[config.mk]
export PLATFORM = asap7
export DESIGN_NAME = seg_dyn_scan_flat
export DESIGN_NICKNAME = d
export VERILOG_FILES = /design/src/rtl/seg_dyn_scan_if.sv /design/src/rtl/seg_dyn_scan.sv /design/src/flat_wrapper.sv
export SDC_FILE = /design/constraint.sdc
export NUM_CORES = 1
export LEC_CHECK = 0
export ABC_AREA = 0
export BUFFER_PORTS_ARGS = -buffer_cell BUFx4_ASAP7_75t_R
export CORE_MARGIN = 1
export CORE_UTILIZATION = 35
export CORNER = BC
export DETAILED_ROUTE_END_ITERATION = 10
export PLACE_DENSITY = 0.56
export SLEW_MARGIN = 0
export SYNTH_ARGS = -nofsm -noshare
export SYNTH_HDL_FRONTEND = slang
export SYNTH_SLANG_ARGS = --single-unit
[constraint.sdc]
# times in ps, capacitances in fF
create_clock -name sys_clk -period 490 [get_ports sys_clk]
set_input_delay 122.5 -clock sys_clk [delete_from_list [all_inputs] [get_ports sys_clk]]
set_output_delay 122.5 -clock sys_clk [all_outputs]
set_load 5 [all_outputs]
[src/rtl/seg_dyn_scan_if.sv]
// Frame-load channel of the seven-segment scan controller: six hex digits,
// their decimal points, a capture strobe and the commit acknowledge.
interface seg_dyn_scan_if;
    logic [23:0] data;
    logic [5:0]  point;
    logic        data_vld;
    logic        load_ack;

    modport master (output data, output point, output data_vld, input load_ack);
    modport slave  (input data, input point, input data_vld, output load_ack);
endinterface

[src/rtl/seg_dyn_scan.sv]
// Six-digit seven-segment dynamic scan controller with tear-free frame commit.
// Optional leading-zero blanking is enabled by defining SEG_LZB_EN.
module seg_dyn_scan #(
    parameter int CNT_MAX = 49_999
) (
    input  logic          sys_clk,
    input  logic          sys_rst_n,
    input  logic          seg_en,
    seg_dyn_scan_if.slave frame_bus,
    output logic          frame_done,
    output logic [5:0]    sel,
    output logic [7:0]    seg
);

    localparam int CW = (CNT_MAX > 0) ? $clog2(CNT_MAX + 1) : 1;
    localparam logic [CW-1:0] CNT_LAST = CW'(CNT_MAX);

    typedef enum logic [0:0] {
        ST_IDLE = 1'b0,
        ST_SCAN = 1'b1
    } state_t;

    state_t        state_r, state_nxt_s;
    logic [CW-1:0] cnt_r, cnt_nxt_s;
    logic [2:0]    idx_r, idx_nxt_s;
    logic          boundary_s;

    // Frames are {point[5:0], data[23:0]}.
    logic [29:0]   pend_r, pend_nxt_s;
    logic          pend_flag_r, pend_flag_nxt_s;
    logic [29:0]   shadow_r, shadow_nxt_s;
    logic          commit_s;

    logic [5:0]    sel_r, sel_nxt_s;
    logic [7:0]    seg_r, seg_nxt_s;
    logic          load_ack_r;
    logic          frame_done_r;
    logic [5:0]    blank_mask_s;

    // Active-low a..g pattern (bit 6 = g) for one hex digit.
    function automatic logic [6:0] hex_decode(input logic [3:0] nib);
        logic [6:0] pat;
        case (nib)
            4'h0:    pat = 7'h40;
            4'h1:    pat = 7'h79;
            4'h2:    pat = 7'h24;
            4'h3:    pat = 7'h30;
            4'h4:    pat = 7'h19;
            4'h5:    pat = 7'h12;
            4'h6:    pat = 7'h02;
            4'h7:    pat = 7'h78;
            4'h8:    pat = 7'h00;
            4'h9:    pat = 7'h10;
            4'hA:    pat = 7'h08;
            4'hB:    pat = 7'h03;
            4'hC:    pat = 7'h46;
            4'hD:    pat = 7'h21;
            4'hE:    pat = 7'h06;
            4'hF:    pat = 7'h0E;
            default: pat = 7'h7F;
        endcase
        return pat;
    endfunction

    function automatic logic [3:0] digit_nib(input logic [23:0] d, input logic [2:0] k);
        logic [3:0] nib;
        case (k)
            3'd0:    nib = d[3:0];
            3'd1:    nib = d[7:4];
            3'd2:    nib = d[11:8];
            3'd3:    nib = d[15:12];
            3'd4:    nib = d[19:16];
            3'd5:    nib = d[23:20];
            default: nib = 4'h0;
        endcase
        return nib;
    endfunction

    function automatic logic pick_bit(input logic [5:0] v, input logic [2:0] k);
        logic b;
        case (k)
            3'd0:    b = v[0];
            3'd1:    b = v[1];
            3'd2:    b = v[2];
            3'd3:    b = v[3];
            3'd4:    b = v[4];
            3'd5:    b = v[5];
            default: b = 1'b0;
        endcase
        return b;
    endfunction

`ifdef SEG_LZB_EN
    // Digit k>0 is blanked when it and every higher nibble are zero.
    function automatic logic [5:0] lzb_mask(input logic [23:0] d);
        logic [5:0] m;
        logic       zero_above;
        m          = 6'h00;
        zero_above = 1'b1;
        for (int k = 5; k >= 1; k--) begin
            zero_above = zero_above & (d[4*k +: 4] == 4'h0);
            m[k]       = zero_above;
        end
        return m;
    endfunction
`endif

    // Scan FSM: next state, slot counter, digit index and frame boundary.
    always_comb begin
        state_nxt_s = state_r;
        cnt_nxt_s   = cnt_r;
        idx_nxt_s   = idx_r;
        boundary_s  = 1'b0;
        case (state_r)
            ST_IDLE: begin
                cnt_nxt_s = '0;
                idx_nxt_s = 3'd0;
                if (seg_en) begin
                    state_nxt_s = ST_SCAN;
                end else begin
                    state_nxt_s = ST_IDLE;
                end
            end
            ST_SCAN: begin
                if (!seg_en) begin
                    // Disabling mid-frame throws the partial frame away.
                    state_nxt_s = ST_IDLE;
                    cnt_nxt_s   = '0;
                    idx_nxt_s   = 3'd0;
                end else if (cnt_r == CNT_LAST) begin
                    cnt_nxt_s  = '0;
                    boundary_s = (idx_r == 3'd5);
                    if (idx_r == 3'd5) begin
                        idx_nxt_s = 3'd0;
                    end else begin
                        idx_nxt_s = idx_r + 3'd1;
                    end
                end else begin
                    cnt_nxt_s = cnt_r + {{(CW-1){1'b0}}, 1'b1};
                end
            end
            default: begin
                state_nxt_s = ST_IDLE;
                cnt_nxt_s   = '0;
                idx_nxt_s   = 3'd0;
            end
        endcase
    end

    // Capture into pend; commit to shadow while idle or on a frame boundary.
    always_comb begin
        pend_nxt_s      = pend_r;
        pend_flag_nxt_s = pend_flag_r;
        shadow_nxt_s    = shadow_r;
        commit_s        = 1'b0;
        if (frame_bus.data_vld) begin
            pend_nxt_s      = {frame_bus.point, frame_bus.data};
            pend_flag_nxt_s = 1'b1;
        end else begin
            pend_nxt_s      = pend_r;
            pend_flag_nxt_s = pend_flag_r;
        end
        if ((state_r == ST_IDLE) || boundary_s) begin
            if (frame_bus.data_vld) begin
                // A strobe on the commit cycle bypasses pend.
                shadow_nxt_s    = {frame_bus.point, frame_bus.data};
                pend_flag_nxt_s = 1'b0;
                commit_s        = 1'b1;
            end else if (pend_flag_r) begin
                shadow_nxt_s    = pend_r;
                pend_flag_nxt_s = 1'b0;
                commit_s        = 1'b1;
            end else begin
                commit_s = 1'b0;
            end
        end else begin
            commit_s = 1'b0;
        end
    end

    // Digit select and segment pattern for the digit currently indexed.
    always_comb begin
        sel_nxt_s = 6'h00;
        seg_nxt_s = 8'hFF;
`ifdef SEG_LZB_EN
        blank_mask_s = lzb_mask(shadow_r[23:0]);
`else
        blank_mask_s = 6'h00;
`endif
        if ((state_r == ST_SCAN) && seg_en) begin
            sel_nxt_s = 6'h01 << idx_r;
            if (pick_bit(blank_mask_s, idx_r)) begin
                seg_nxt_s = {~pick_bit(shadow_r[29:24], idx_r), 7'h7F};
            end else begin
                seg_nxt_s = {~pick_bit(shadow_r[29:24], idx_r),
                             hex_decode(digit_nib(shadow_r[23:0], idx_r))};
            end
        end else begin
            sel_nxt_s = 6'h00;
            seg_nxt_s = 8'hFF;
        end
    end

    // State, frame storage and registered outputs.
    always_ff @(posedge sys_clk or negedge sys_rst_n) begin
        if (!sys_rst_n) begin
            state_r      <= ST_IDLE;
            cnt_r        <= '0;
            idx_r        <= 3'd0;
            pend_r       <= 30'd0;
            pend_flag_r  <= 1'b0;
            shadow_r     <= 30'd0;
            sel_r        <= 6'h00;
            seg_r        <= 8'hFF;
            load_ack_r   <= 1'b0;
            frame_done_r <= 1'b0;
        end else begin
            state_r      <= state_nxt_s;
            cnt_r        <= cnt_nxt_s;
            idx_r        <= idx_nxt_s;
            pend_r       <= pend_nxt_s;
            pend_flag_r  <= pend_flag_nxt_s;
            shadow_r     <= shadow_nxt_s;
            sel_r        <= sel_nxt_s;
            seg_r        <= seg_nxt_s;
            load_ack_r   <= commit_s;
            frame_done_r <= boundary_s;
        end
    end

    assign sel                = sel_r;
    assign seg                = seg_r;
    assign frame_done         = frame_done_r;
    assign frame_bus.load_ack = load_ack_r;

endmodule

[src/flat_wrapper.sv]
// flat-port wrapper written by rule: the top's interface ports become plain ports
module seg_dyn_scan_flat 
#(
    parameter int CNT_MAX = 49_999
)
  (sys_clk, sys_rst_n, seg_en, frame_done, sel, seg, frame_bus_data, frame_bus_point, frame_bus_data_vld, frame_bus_load_ack);
  seg_dyn_scan_if frame_bus_i ();
  input  logic sys_clk;
  input  logic sys_rst_n;
  input  logic seg_en;
  output logic frame_done;
  output logic [5:0] sel;
  output logic [7:0] seg;
  input wire logic [$bits(frame_bus_i.data)-1:0] frame_bus_data;
  input wire logic [$bits(frame_bus_i.point)-1:0] frame_bus_point;
  input wire logic [$bits(frame_bus_i.data_vld)-1:0] frame_bus_data_vld;
  output wire logic [$bits(frame_bus_i.load_ack)-1:0] frame_bus_load_ack;
  assign frame_bus_i.data = frame_bus_data;
  assign frame_bus_i.point = frame_bus_point;
  assign frame_bus_i.data_vld = frame_bus_data_vld;
  assign frame_bus_load_ack = frame_bus_i.load_ack;
  seg_dyn_scan #(.CNT_MAX(CNT_MAX)) u_core (.sys_clk(sys_clk), .sys_rst_n(sys_rst_n), .seg_en(seg_en), .frame_bus(frame_bus_i), .frame_done(frame_done), .sel(sel), .seg(seg));
endmodule
After elaboration in Yosys (flattened, before gate mapping)
Memories as Yosys holds them, arrays and structs flattened.
Index checks and enable logic that the tools add are counted.
{"block": "totals", "register_bits": 97, "rom_bits": 112, "out_inout_bits": 16, "memories": 1}
{"block": "classes", "add_sub_neg": 2, "n_eq_ne": 7, "shift": 1, "muxes": 32, "n_bitwise": 3, "reduce_logical": 5}
{"name": "(no name shown)", "words": 16, "width": 7, "rd": 1, "rd_ports_with_merged_regs": 0, "wr": 0, "line": "seg_dyn_scan.sv:43", "rtl": "case (nib)"}
{"cell": "2-to-1 mux 30 bit", "count": 2}
{"cell": "2-to-1 mux 16 bit", "count": 2}
{"cell": "one-hot mux 16 bit (2 select lines)", "count": 1}
{"cell": "one-hot mux 4 bit (6 select lines)", "count": 1}
{"cell": "adder 16 x 1 -> 16 bit (second input constant)", "count": 1}
{"cell": "== test 16 bit (second input constant)", "count": 1}
{"cell": "2-to-1 mux 1 bit", "count": 16}
{"cell": "2-to-1 mux 8 bit", "count": 2}
{"cell": "2-to-1 mux 3 bit", "count": 3}
{"cell": "2-to-1 mux 4 bit", "count": 2}
{"cell": "== test 3 x 2 -> 1 bit (second input constant)", "count": 2}
{"cell": "== test 3 bit (second input constant)", "count": 2}
{"cell": "2-to-1 mux 6 bit", "count": 1}
{"cell": "one-hot mux 1 bit (6 select lines)", "count": 1}
{"cell": "one-hot mux 3 bit (2 select lines)", "count": 1}
{"cell": "<< shifter 1 x 3 -> 6 bit (first input constant)", "count": 1}
{"cell": "adder 3 x 1 -> 3 bit (second input constant)", "count": 1}
{"cell": "== test 3 x 1 -> 1 bit (second input constant)", "count": 1}
{"cell": "logical NOT 3 bit", "count": 1}
{"cell": "inequality test 3 bit (second input constant)", "count": 1}
{"cell": "inverter 1 bit", "count": 3}
{"cell": "AND reduction 2 bit", "count": 1}
{"cell": "nonzero test 2 bit", "count": 1}
{"cell": "logical AND 1 bit", "count": 1}
{"cell": "logical OR 1 bit", "count": 1}

Logic depth before layout (Yosys ltp)
Gate-level depths: netlist (run 1).
{"block": "logic_depth", "depth_word": 7, "mapped_depth": 8, "mapped_depth_nobuf": 6}

Least setup slack after synthesis (run 1)
OpenSTA, ideal clock, no wires.
{"block": "synth_timing", "path_kind": "input port to flip-flop", "from": "input port seg_en", "to": "register u_core.shadow_r[28]", "setup_time_ps": 14.6, "arrival_time_ps": 270.2, "required_time_ps": 475.4, "path_slack_ps": 205.2, "path_stages": 8, "path_buffers": 2, "cell_sequence": "INVx1 OR5x1 OR4x1 AO22x2 BUFx6f BUFx3 NAND2x1 OA21x2"}
{"block": "synth_between", "elab_chain_cells": 4}
{"item": "start: declaration", "line": "flat_wrapper.sv:10", "rtl": "input logic seg_en;"}
{"item": "2-to-1 mux 1 bit", "line": "seg_dyn_scan.sv:125", "rtl": "if (!seg_en) begin"}
{"item": "2-to-1 mux 1 bit", "line": "seg_dyn_scan.sv:114", "rtl": "case (state_r)"}
{"item": "logical OR 1 bit", "line": "seg_dyn_scan.sv:163", "rtl": "if ((state_r == ST_IDLE) || boundary_s) begin"}
{"item": "AND reduction 2 bit (no source line)"}
{"item": "end signal: assignment", "line": "seg_dyn_scan.sv:223", "rtl": "shadow_r <= shadow_nxt_s;"}
{"item": "end: declaration", "line": "seg_dyn_scan.sv:31", "rtl": "logic [29:0] shadow_r, shadow_nxt_s;"}
Every way passes these cells.
A chain may end at the register's enable or synchronous reset.

Worst setup path in the final report (run 1)
{"block": "layout_timing", "from": "register u_core.idx_r[1]", "to": "register u_core.shadow_r[26]"}
{"block": "layout_between", "elab_chain_cells": 6}
{"item": "start: declaration", "line": "seg_dyn_scan.sv:25", "rtl": "logic [2:0] idx_r, idx_nxt_s;"}
{"item": "start signal: assignment", "line": "seg_dyn_scan.sv:220", "rtl": "idx_r <= idx_nxt_s;"}
{"item": "== test 3 bit", "line": "seg_dyn_scan.sv:132", "rtl": "boundary_s = (idx_r == 3'd5);"}
{"item": "2-to-1 mux 1 bit", "line": "seg_dyn_scan.sv:130", "rtl": "end else if (cnt_r == CNT_LAST) begin"}
{"item": "2-to-1 mux 1 bit", "line": "seg_dyn_scan.sv:125"}
{"item": "2-to-1 mux 1 bit", "line": "seg_dyn_scan.sv:114"}
{"item": "logical OR 1 bit", "line": "seg_dyn_scan.sv:163"}
{"item": "AND reduction 2 bit (no source line)"}
Every way passes these cells.

==> results.cfg, run 1 <==
[floorplanning]
dieArea_um2 = 253.3
die_w_um = 15.92
initial_core_util = 0.3547
die_h_um = 15.92
core_area_um2 = 191.1
num_io_pins = 50
core.rowCount = 51

[power]
p_per_area_nw_per_um2 = 7410
cellLeakagePower_nw = 36.09
vdd.ir_drop.worst_mv = 2.014
power_mw = 0.5932

[synthesis]
syn_area_um2 = 67.78
synth_simple_gate_area_share = 0.2170
synth-seq-cells = 97
yosysSeqAreaShare = 0.5425
synthFlopType = DFFASRHQNx1
synthCells = 430
synth.distinct_cells = 36
yosysWarnings = 1
synth_comb_area_leader = simple AND/OR/NAND/NOR gates
synth_compound_area_frac = 0.1689
synth_fa_ha_area_frac = 0.001936
synth_xor_area_frac = 0.01205
syn_avg_cell_area_um2 = 0.1576
async_flop_share = 1.000

[clock_network]
tritoncts = done
cts-htree-levels = 3
clk_latency_ps = 50
cts.root.buffer_cell = BUFx4
post_cts_resized = 0
cts.sinks = 97
path_clk_slew_ps = 22
cts-buffers-inserted = 9
cts_setup_buffers = 0
cts_buffer_depth = 2
hold_buffers = 0

[finish]
nNetsFinal = 600
area_growth_pct = 18.11
final_util = 0.4189
drive_above_1_share = 0.2592
fill_cells = 968
diodes = 0

[placed_design]
gp_congestion = 0.5321
dp_slack_ps = 115.4
dp_hpwl_um = 819.5
port_buffers = 49

[worst_setup_path]
rr_startpoint = u_core.idx_r[1]
rrSetupSlack_ps = 110
endpoint_kind = flip-flop
crit_type = reg -> reg
crit_arrival_ps = 415
worstPathRequired_ps = 525
worst-r2r-cell-count = 6
r2r-end = u_core.shadow_r[26]
crit_path_max_fanout = 59
worst_setup_path_start_kind = flip-flop

[hold_path]
hold_path_class = reg -> reg
hold_path_end = u_core.pend_r[0]
min_from = u_core.pend_r[0]
min_path_cells = 2

[timing]
slew_viol_final = 0
rsz0062_at_grt = no
layout_worst_path_cycle_share = 0.7765
whs_ps = 45.65
finalCriticalPeriod_ps = 380.5
setup_violations = 0
finClkSkew_ps = 4.549
maxSlewHeadroom = 0.2946
tightest_slew_ps = 225.7
setup_ws_ps = 109.5
final.setup.tns_ps = 0
hold_viol_final = 0
clock.fmax_mhz = 2628

[drt]
antenna_left = 0
via_count = 4122
drtIter0Drc = 132
drc_errors = 0
first_pass_iters = 3
wl_um = 1165
vias_per_cell = 6.125
wl_per_cell_um = 1.731

[global_route]
grt_pass1_wl_um = 1952
grt_max_degree = 98
grt-ovfl-total = 0
grt_pass1_vias = 4058
track_usage = 0.06023

[status]
outcome = completed

[flow_run]
maxCapViolations = 0
report_power, final:
group | internal (mW) | switching (mW)
registers | 0.258 | 0.0175
logic | 0.0616 | 0.0650
clock network | 0.0867 | 0.104
how the worst max path moves through the flow:
stage                    start                  end  slack, ps  cells past startpoint
2_1_floorplan           seg_en  u_core.shadow_r[28]        205                      8
3_3_place_gp            seg_en  u_core.shadow_r[18]        123                      7
3_5_place_dp            seg_en  u_core.shadow_r[22]        115                      7
4_1_cts        u_core.idx_r[1]  u_core.shadow_r[22]        123                      6
5_1_grt        u_core.idx_r[1]  u_core.shadow_r[22]        101                      6
6_report       u_core.idx_r[1]  u_core.shadow_r[26]        110                      6
metal layers:
metal	routed length, um	global-route usage
M6	0	0
M4	80	0.02256
M2	486	0.1429
M5	36	0.01786
M3	561	0.1138
M7	0	0
state kept, by name, summed over array words and instances, names as in the netlist:
name                       cells
u_core.shadow_r               30
u_core.state_r                 1
u_core.cnt_r                  16
u_core.frame_done              1
u_core.pend_r                 30
u_core.seg                     8
u_core.frame_bus.load_ack      1
u_core.pend_flag_r             1
u_core.sel                     6
u_core.idx_r                   3
synthesized netlist by cell type (3+ instances only):
master	count	share of area
INVx1	36	0.023
AND3x1	22	0.028
DFFASRHQNx1	97	0.54
OR2x2	5	0.0065
AND4x1	5	0.0075
AO21x1	41	0.053
XNOR2x2	3	0.0071
OAI21x1	3	0.0052
NOR2x1	33	0.043
AO211x2	4	0.014
NAND2x1	53	0.068
AO31x2	4	0.014
AO32x1	4	0.0069
OR4x1	10	0.015
BUFx6f	3	0.0065
AND2x2	20	0.026
OR3x1	15	0.019
OA211x2	5	0.0086
BUFx2	16	0.017
OA21x2	32	0.048
final cells by class:
class,count,area [um2],area share
Sequential cell,97,36.77,0.4593
Multi-Input combinational cell,273,27.10,0.3386
Timing Repair Buffer,51,5.176,0.06465
Tie cell,97,4.243,0.05300
Tap cell,102,2.974,0.03715
Inverter,37,1.648,0.02058
Clock buffer,12,1.560,0.01949
Clock inverter,4,0.5832,0.007285
kinds of logic after synthesis:
kind of cell,count (synthesis)
flip-flops,97
XOR/XNOR,5
AND/OR/NAND/NOR,165
buffers and inverters,59
other,1
adder cells (fa/ha/maj),1
AO/OA/AOI/OAI,102
critical path, stage by stage, from the launching register on:
cell         delay [ps]
DFFASRHQNx1          75
INVx1                54
OR5x1                44
OR4x1                32
AO22x2               71
NAND2x1              31
OA21x2               20
layout by cell type, fill, tap and decap left out, drive strengths merged:
cell type / instances
DFFASRHQN: 97
TIEHI: 97
BUF: 63
NAND2: 53
AO21: 41
INV: 40
NOR2: 33
OA21: 32
AND3: 22
AND2: 20
OR3: 15
OR4: 11
AND4: 5
OR2: 5
OA211: 5
AO211: 4
AO32: 4
AO31: 4
XNOR2: 4
OAI21: 3
AO221: 2
AOI21: 2
XOR2: 1
OAI22: 1
OA31: 1
MAJ: 1
OA33: 1
OA22: 1
OR5: 1
AO22: 1
CKINVDC: 1
stage by stage:
step / cells / cell area (um2)
after global placement: 657 / 77.92
after global routing: 673 / 80.06
final: 673 / 80.06
after floorplan: 526 / 71.98
after detailed placement: 657 / 77.92
after CTS: 673 / 80.06
(Power assumes the default switching activity.)
==> run 2, diff against run 1 <==
==> constraint.sdc (replaced) <==
# times in ps, capacitances in fF
create_clock -name sys_clk -period 365 [get_ports sys_clk]
set_input_delay 91.25 -clock sys_clk [delete_from_list [all_inputs] [get_ports sys_clk]]
set_output_delay 91.25 -clock sys_clk [all_outputs]
set_load 5 [all_outputs]
==> run 2 against run 1 <==
- sequential cell count unchanged
- clock skew down 0.63 ps
- worst setup slack worse by 56 ps
- highest routed layer unchanged
- fmax up 22%
- global-route usage up 0.082 points
- critical path depth up 2
- sequential share of layout area down 0.067 points
- wire length up 2.6%
==> results.cfg, run 2 (same netlist as run 1, synthesis figures left out) <==
[status]
outcome = completed

[clock_network]
clk_latency_ps = 50
cts_setup_buffers = 0
path_clk_slew_ps = 21
post_cts_resized = 0
cts_buffer_depth = 2
hold_buffers = 0
cts-htree-levels = 3
cts-buffers-inserted = 9
cts.root.buffer_cell = BUFx4
cts.sinks = 97
tritoncts = done

[finish]
nNetsFinal = 605
fill_cells = 955
multi_input_area_um2 = 27.10
final_util = 0.4195
ff_latch_area_um2 = 36.77
reg_top3 = u_core.pend_r: 30 flops, u_core.shadow_r: 30 flops, u_core.cnt_r: 16 flops
mostFrequentLayoutCells = 97 x DFFASRHQNx1, 97 x TIEHIx1, 58 x BUFx4
diodes = 0
area_growth_pct = 18.28
drive_above_1_share = 0.2656
layout.cells.non_filler = 678

[worst_setup_path]
r2r-end = u_core.shadow_r[22]
crit_type = reg -> reg
endpoint_kind = flip-flop
worst_setup_path_start_kind = flip-flop
rr_startpoint = u_core.idx_r[1]
rrSetupSlack_ps = 53
crit_path_max_fanout = 27
worst-r2r-cell-count = 8
crit_arrival_ps = 349
worstPathRequired_ps = 402

[timing]
slew_viol_final = 0
final.setup.tns_ps = 0
finalCriticalPeriod_ps = 311.9
maxSlewHeadroom = 0.09524
layout_worst_path_cycle_share = 0.8546
tightest_slew_ps = 289.5
clock.fmax_mhz = 3206
setup_violations = 0
hold_viol_final = 0
rsz0062_at_grt = no
finClkSkew_ps = 3.916

[hold_path]
min_path_cells = 2
hold_path_end = u_core.pend_r[0]
min_from = u_core.pend_r[0]
hold_path_class = reg -> reg

[global_route]
grt_max_degree = 84
grt_pass1_wl_um = 1960
track_usage = 0.06105
grt_pass1_vias = 3958
grt-ovfl-total = 0

[drt]
vias_per_cell = 6.093
drc_errors = 0
route.m4.wl_um = 70
first_pass_iters = 4
wl_m2_um = 504
drtIter0Drc = 133
via_count = 4131
wl_per_cell_um = 1.763
antenna_left = 0
wl_um = 1195
dr_wl_m3_um = 571

[floorplanning]
dieArea_um2 = 253.3
core.rowCount = 51
core_area_um2 = 191.1
die_w_um = 15.92
num_io_pins = 50
die_h_um = 15.92
initial_core_util = 0.3547

[placed_design]
dp_hpwl_um = 859.5
port_buffers = 49
placed_cells = 662
gp_congestion = 0.5447

[power]
vdd.ir_drop.worst_mv = 2.400
power_mw = 0.7697
cellLeakagePower_nw = 36.64
p_per_area_nw_per_um2 = 9600

[flow_run]
maxCapViolations = 0
## run 2: changes by cell type in the layout (fill, tap and decap cells not counted)
| cell | previous run | this run |
|---|---|---|
| BUFx6f | 0 | 3 |
| BUFx3 | 2 | 4 |
| INVx3 | 2 | 4 |
| BUFx12 | 2 | 1 |
| BUFx8 | 1 | 0 |
| CKINVDCx5p33 | 1 | 0 |
| INVx4 | 1 | 2 |
## run 2: cell type report
class,instances,share of cell area
Sequential cell,97,0.4586
Multi-Input combinational cell,273,0.3381
Timing Repair Buffer,56,0.07219
Tie cell,97,0.05292
Tap cell,102,0.03710
Inverter,37,0.02055
Clock buffer,10,0.01437
Clock inverter,6,0.006183
## run 2: worst max path at each step
stage	from	slack, ps	end
5_1_grt	u_core.idx_r[1]	46	u_core.shadow_r[24]
2_1_floorplan	seg_en	111	u_core.shadow_r[28]
3_3_place_gp	seg_en	58	u_core.shadow_r[24]
3_5_place_dp	seg_en	55	u_core.shadow_r[22]
6_report	u_core.idx_r[1]	53	u_core.shadow_r[22]
4_1_cts	u_core.idx_r[1]	61	u_core.shadow_r[22]
## run 2: report_power, final
group	switching (mW)	leakage [nW]	internal, mW
Sequential	0.0240	11.1	0.347
Clock	0.141	1.27	0.0877
Combinational	0.0877	24.3	0.0826
Total	0.253	36.6	0.517
## run 2: worst max-delay path: stages (launching register included)
cell         delay, ps
DFFASRHQNx1         41
BUFx3               22
INVx1               38
OR5x1               42
OR4x1               33
AO22x2              43
BUFx6f              31
NAND2x1             14
OA21x2              17
## run 2: layer usage
layer,up-vias,share of wire,global-route usage
M2,2334,0.42,0.1454
M5,0,0.040,0.02638
M4,38,0.059,0.01799
M7,-,0,0
M3,136,0.48,0.1126
M6,0,0,0
M1,1623,-,-
## run 2: metrics by stage
stage	setup slack [ps]	instance area, um2	hold slack, ps
floorplan	111.4	71.98	43.12
global placement	58.19	78.53	44.61
detailed placement	55.49	78.53	45.03
CTS	61.32	80.18	42.84
global route	45.66	80.18	40.50
finish	53.08	80.18	44.77
==> run 3, diff against run 2 <==
--- a/config.mk
+++ b/config.mk
@@ -11,7 +11,7 @@
 export CORE_UTILIZATION = 35
 export CORNER = BC
 export DETAILED_ROUTE_END_ITERATION = 10
-export PLACE_DENSITY = 0.56
+export PLACE_DENSITY_LB_ADDON = 0.2
 export SLEW_MARGIN = 0
 export SYNTH_ARGS = -nofsm -noshare
 export SYNTH_HDL_FRONTEND = slang
==> run 3 against run 2 <==
- first-iteration DRC count up 28%
- critical path depth unchanged
- sequential share of layout area down 0.17 points
- register-to-register slack better by 2 ps
- clock power up 13%
- clock skew up 0.30 ps
- combinational power about the same
- final cell count down 0.15%
- power up 3.7%
- cell area up 0.36%
- global-route usage down 0.053 points
- largest power group unchanged
==> results.cfg, run 3 (same netlist as run 1, synthesis figures left out) <==
[finish]
diodes = 0
reg_top3 = u_core.pend_r: 30 flops, u_core.shadow_r: 30 flops, u_core.cnt_r: 16 flops
nNetsFinal = 604
drive_above_1_share = 0.2643
mostFrequentLayoutCells = 97 x DFFASRHQNx1, 97 x TIEHIx1, 58 x BUFx4
area_growth_pct = 18.71
final_area_um2 = 80.47

[placed_design]
gp_congestion = 0.5309
dp_hpwl_um = 848.1
port_buffers = 49
dpl-instance-area_um2 = 78.32

[clock_network]
cts-buffers-inserted = 9
tritoncts = done
cts-htree-levels = 3
hold_buffers = 0
cts_setup_buffers = 0
clk_latency_ps = 50
path_clk_slew_ps = 21
post_cts_resized = 0
cts.sinks = 97
cts.root.buffer_cell = BUFx4
cts_buffer_depth = 2

[status]
outcome = completed

[timing]
finalCriticalPeriod_ps = 309.8
slew_viol_final = 0
clock.fmax_mhz = 3228
tightest_slew_ps = 201.1
maxSlewHeadroom = 0.3715
hold_viol_final = 0
setup_violations = 0
rsz0062_at_grt = no
final.setup.tns_ps = 0
finClkSkew_ps = 4.213
layout_worst_path_cycle_share = 0.8487

[drt]
antenna_left = 0
wl_m2_um = 486
drc_errors = 0
dr_wl_m3_um = 577
vias_per_cell = 6.207
drtIter0Drc = 170
wl_um = 1178
route.m4.wl_um = 71
via_count = 4202
first_pass_iters = 4
wl_per_cell_um = 1.740

[worst_setup_path]
worst_setup_path_start_kind = flip-flop
crit_path_frequent_cell = BUFx3
crit_chain = BUFx3 -> INVx1 -> OR5x1 -> OR4x1 -> AO22x2 -> BUFx3 -> NAND2x1 -> OA21x2
crit_arrival_ps = 346
rrSetupSlack_ps = 55
critPathSlowestCell = AO22x2
cp_top_family = buffers and inverters
crit_path_max_fanout = 20
path_buf_inv = 3
endpoint_kind = flip-flop
worstPathRequired_ps = 401
slowest_delay_ps = 46
crit_type = reg -> reg

[floorplanning]
die_h_um = 15.92
core_area_um2 = 191.1
num_io_pins = 50
dieArea_um2 = 253.3
die_w_um = 15.92
core.rowCount = 51
initial_core_util = 0.3547

[flow_run]
maxCapViolations = 0

[global_route]
grt-ovfl-total = 0
grt_pass1_vias = 3949
grt_pass1_wl_um = 1956
grt_max_degree = 83
track_usage = 0.06052

[power]
vdd.ir_drop.worst_mv = 2.898
cellLeakagePower_nw = 36.55
power_mw = 0.7979
p_per_area_nw_per_um2 = 9916

[hold_path]
hold_path_class = in -> reg
-- run 3: cell type report --
type / count / area [um2]
Multi-Input combinational cell: 273 / 27.10
Clock buffer: 12 / 1.560
Clock inverter: 4 / 0.5832
Tap cell: 102 / 2.974
Fill cell: 955 / 110.6
Tie cell: 97 / 4.243
Timing Repair Buffer: 55 / 5.584
Inverter: 37 / 1.648
Sequential cell: 97 / 36.77
-- run 3: worst register-to-register path: stages, from the launching register on --
cell and delay (ps):
DFFASRHQNx1 42, BUFx3 22, INVx1 40, OR5x1 45
OR4x1 33, AO22x2 46, BUFx3 40, NAND2x1 12
OA21x2 17
-- run 3: layer usage --
metal / track usage / vias to the layer above / part of all wire
M7: 0 / - / 0
M6: 0 / 0 / 0
M5: 0.02113 / 0 / 0.036
M4: 0.02051 / 42 / 0.060
M3: 0.1152 / 159 / 0.49
M2: 0.1417 / 2379 / 0.41
M1: - / 1622 / -
-- run 3: worst paths after layout --
path / start / end / cells past startpoint
min in group asynchronous: sys_rst_n / u_core.cnt_r[7] / 1
worst min register to register: u_core.pend_r[0] / u_core.pend_r[0] / 2
worst max-delay path: u_core.idx_r[1] / u_core.shadow_r[22] / 8
worst min-delay path: seg_en / u_core.state_r / 1
max in group asynchronous: sys_rst_n / u_core.cnt_r[15] / 2
worst max register to register: u_core.idx_r[1] / u_core.shadow_r[22] / 8
-- run 3: per-stage QoR --
step	worst slack (ps)	std cells	utilization	hold slack [ps]
final	55.24	677	0.4211	45.51
after global routing	45.44	677	0.4211	41.54
after CTS	57.43	677	0.4211	42.65
after detailed placement	53.04	661	0.4099	46.35
after global placement	55.92	661	0.4099	44.44
after floorplan	111.4	526	-	43.12
-- run 3: power by group --
group	switching (mW)	leakage (nW)	internal, mW
Clock	0.141	1.58	0.116
Combinational	0.0878	23.9	0.0819
Sequential	0.0239	11.1	0.347
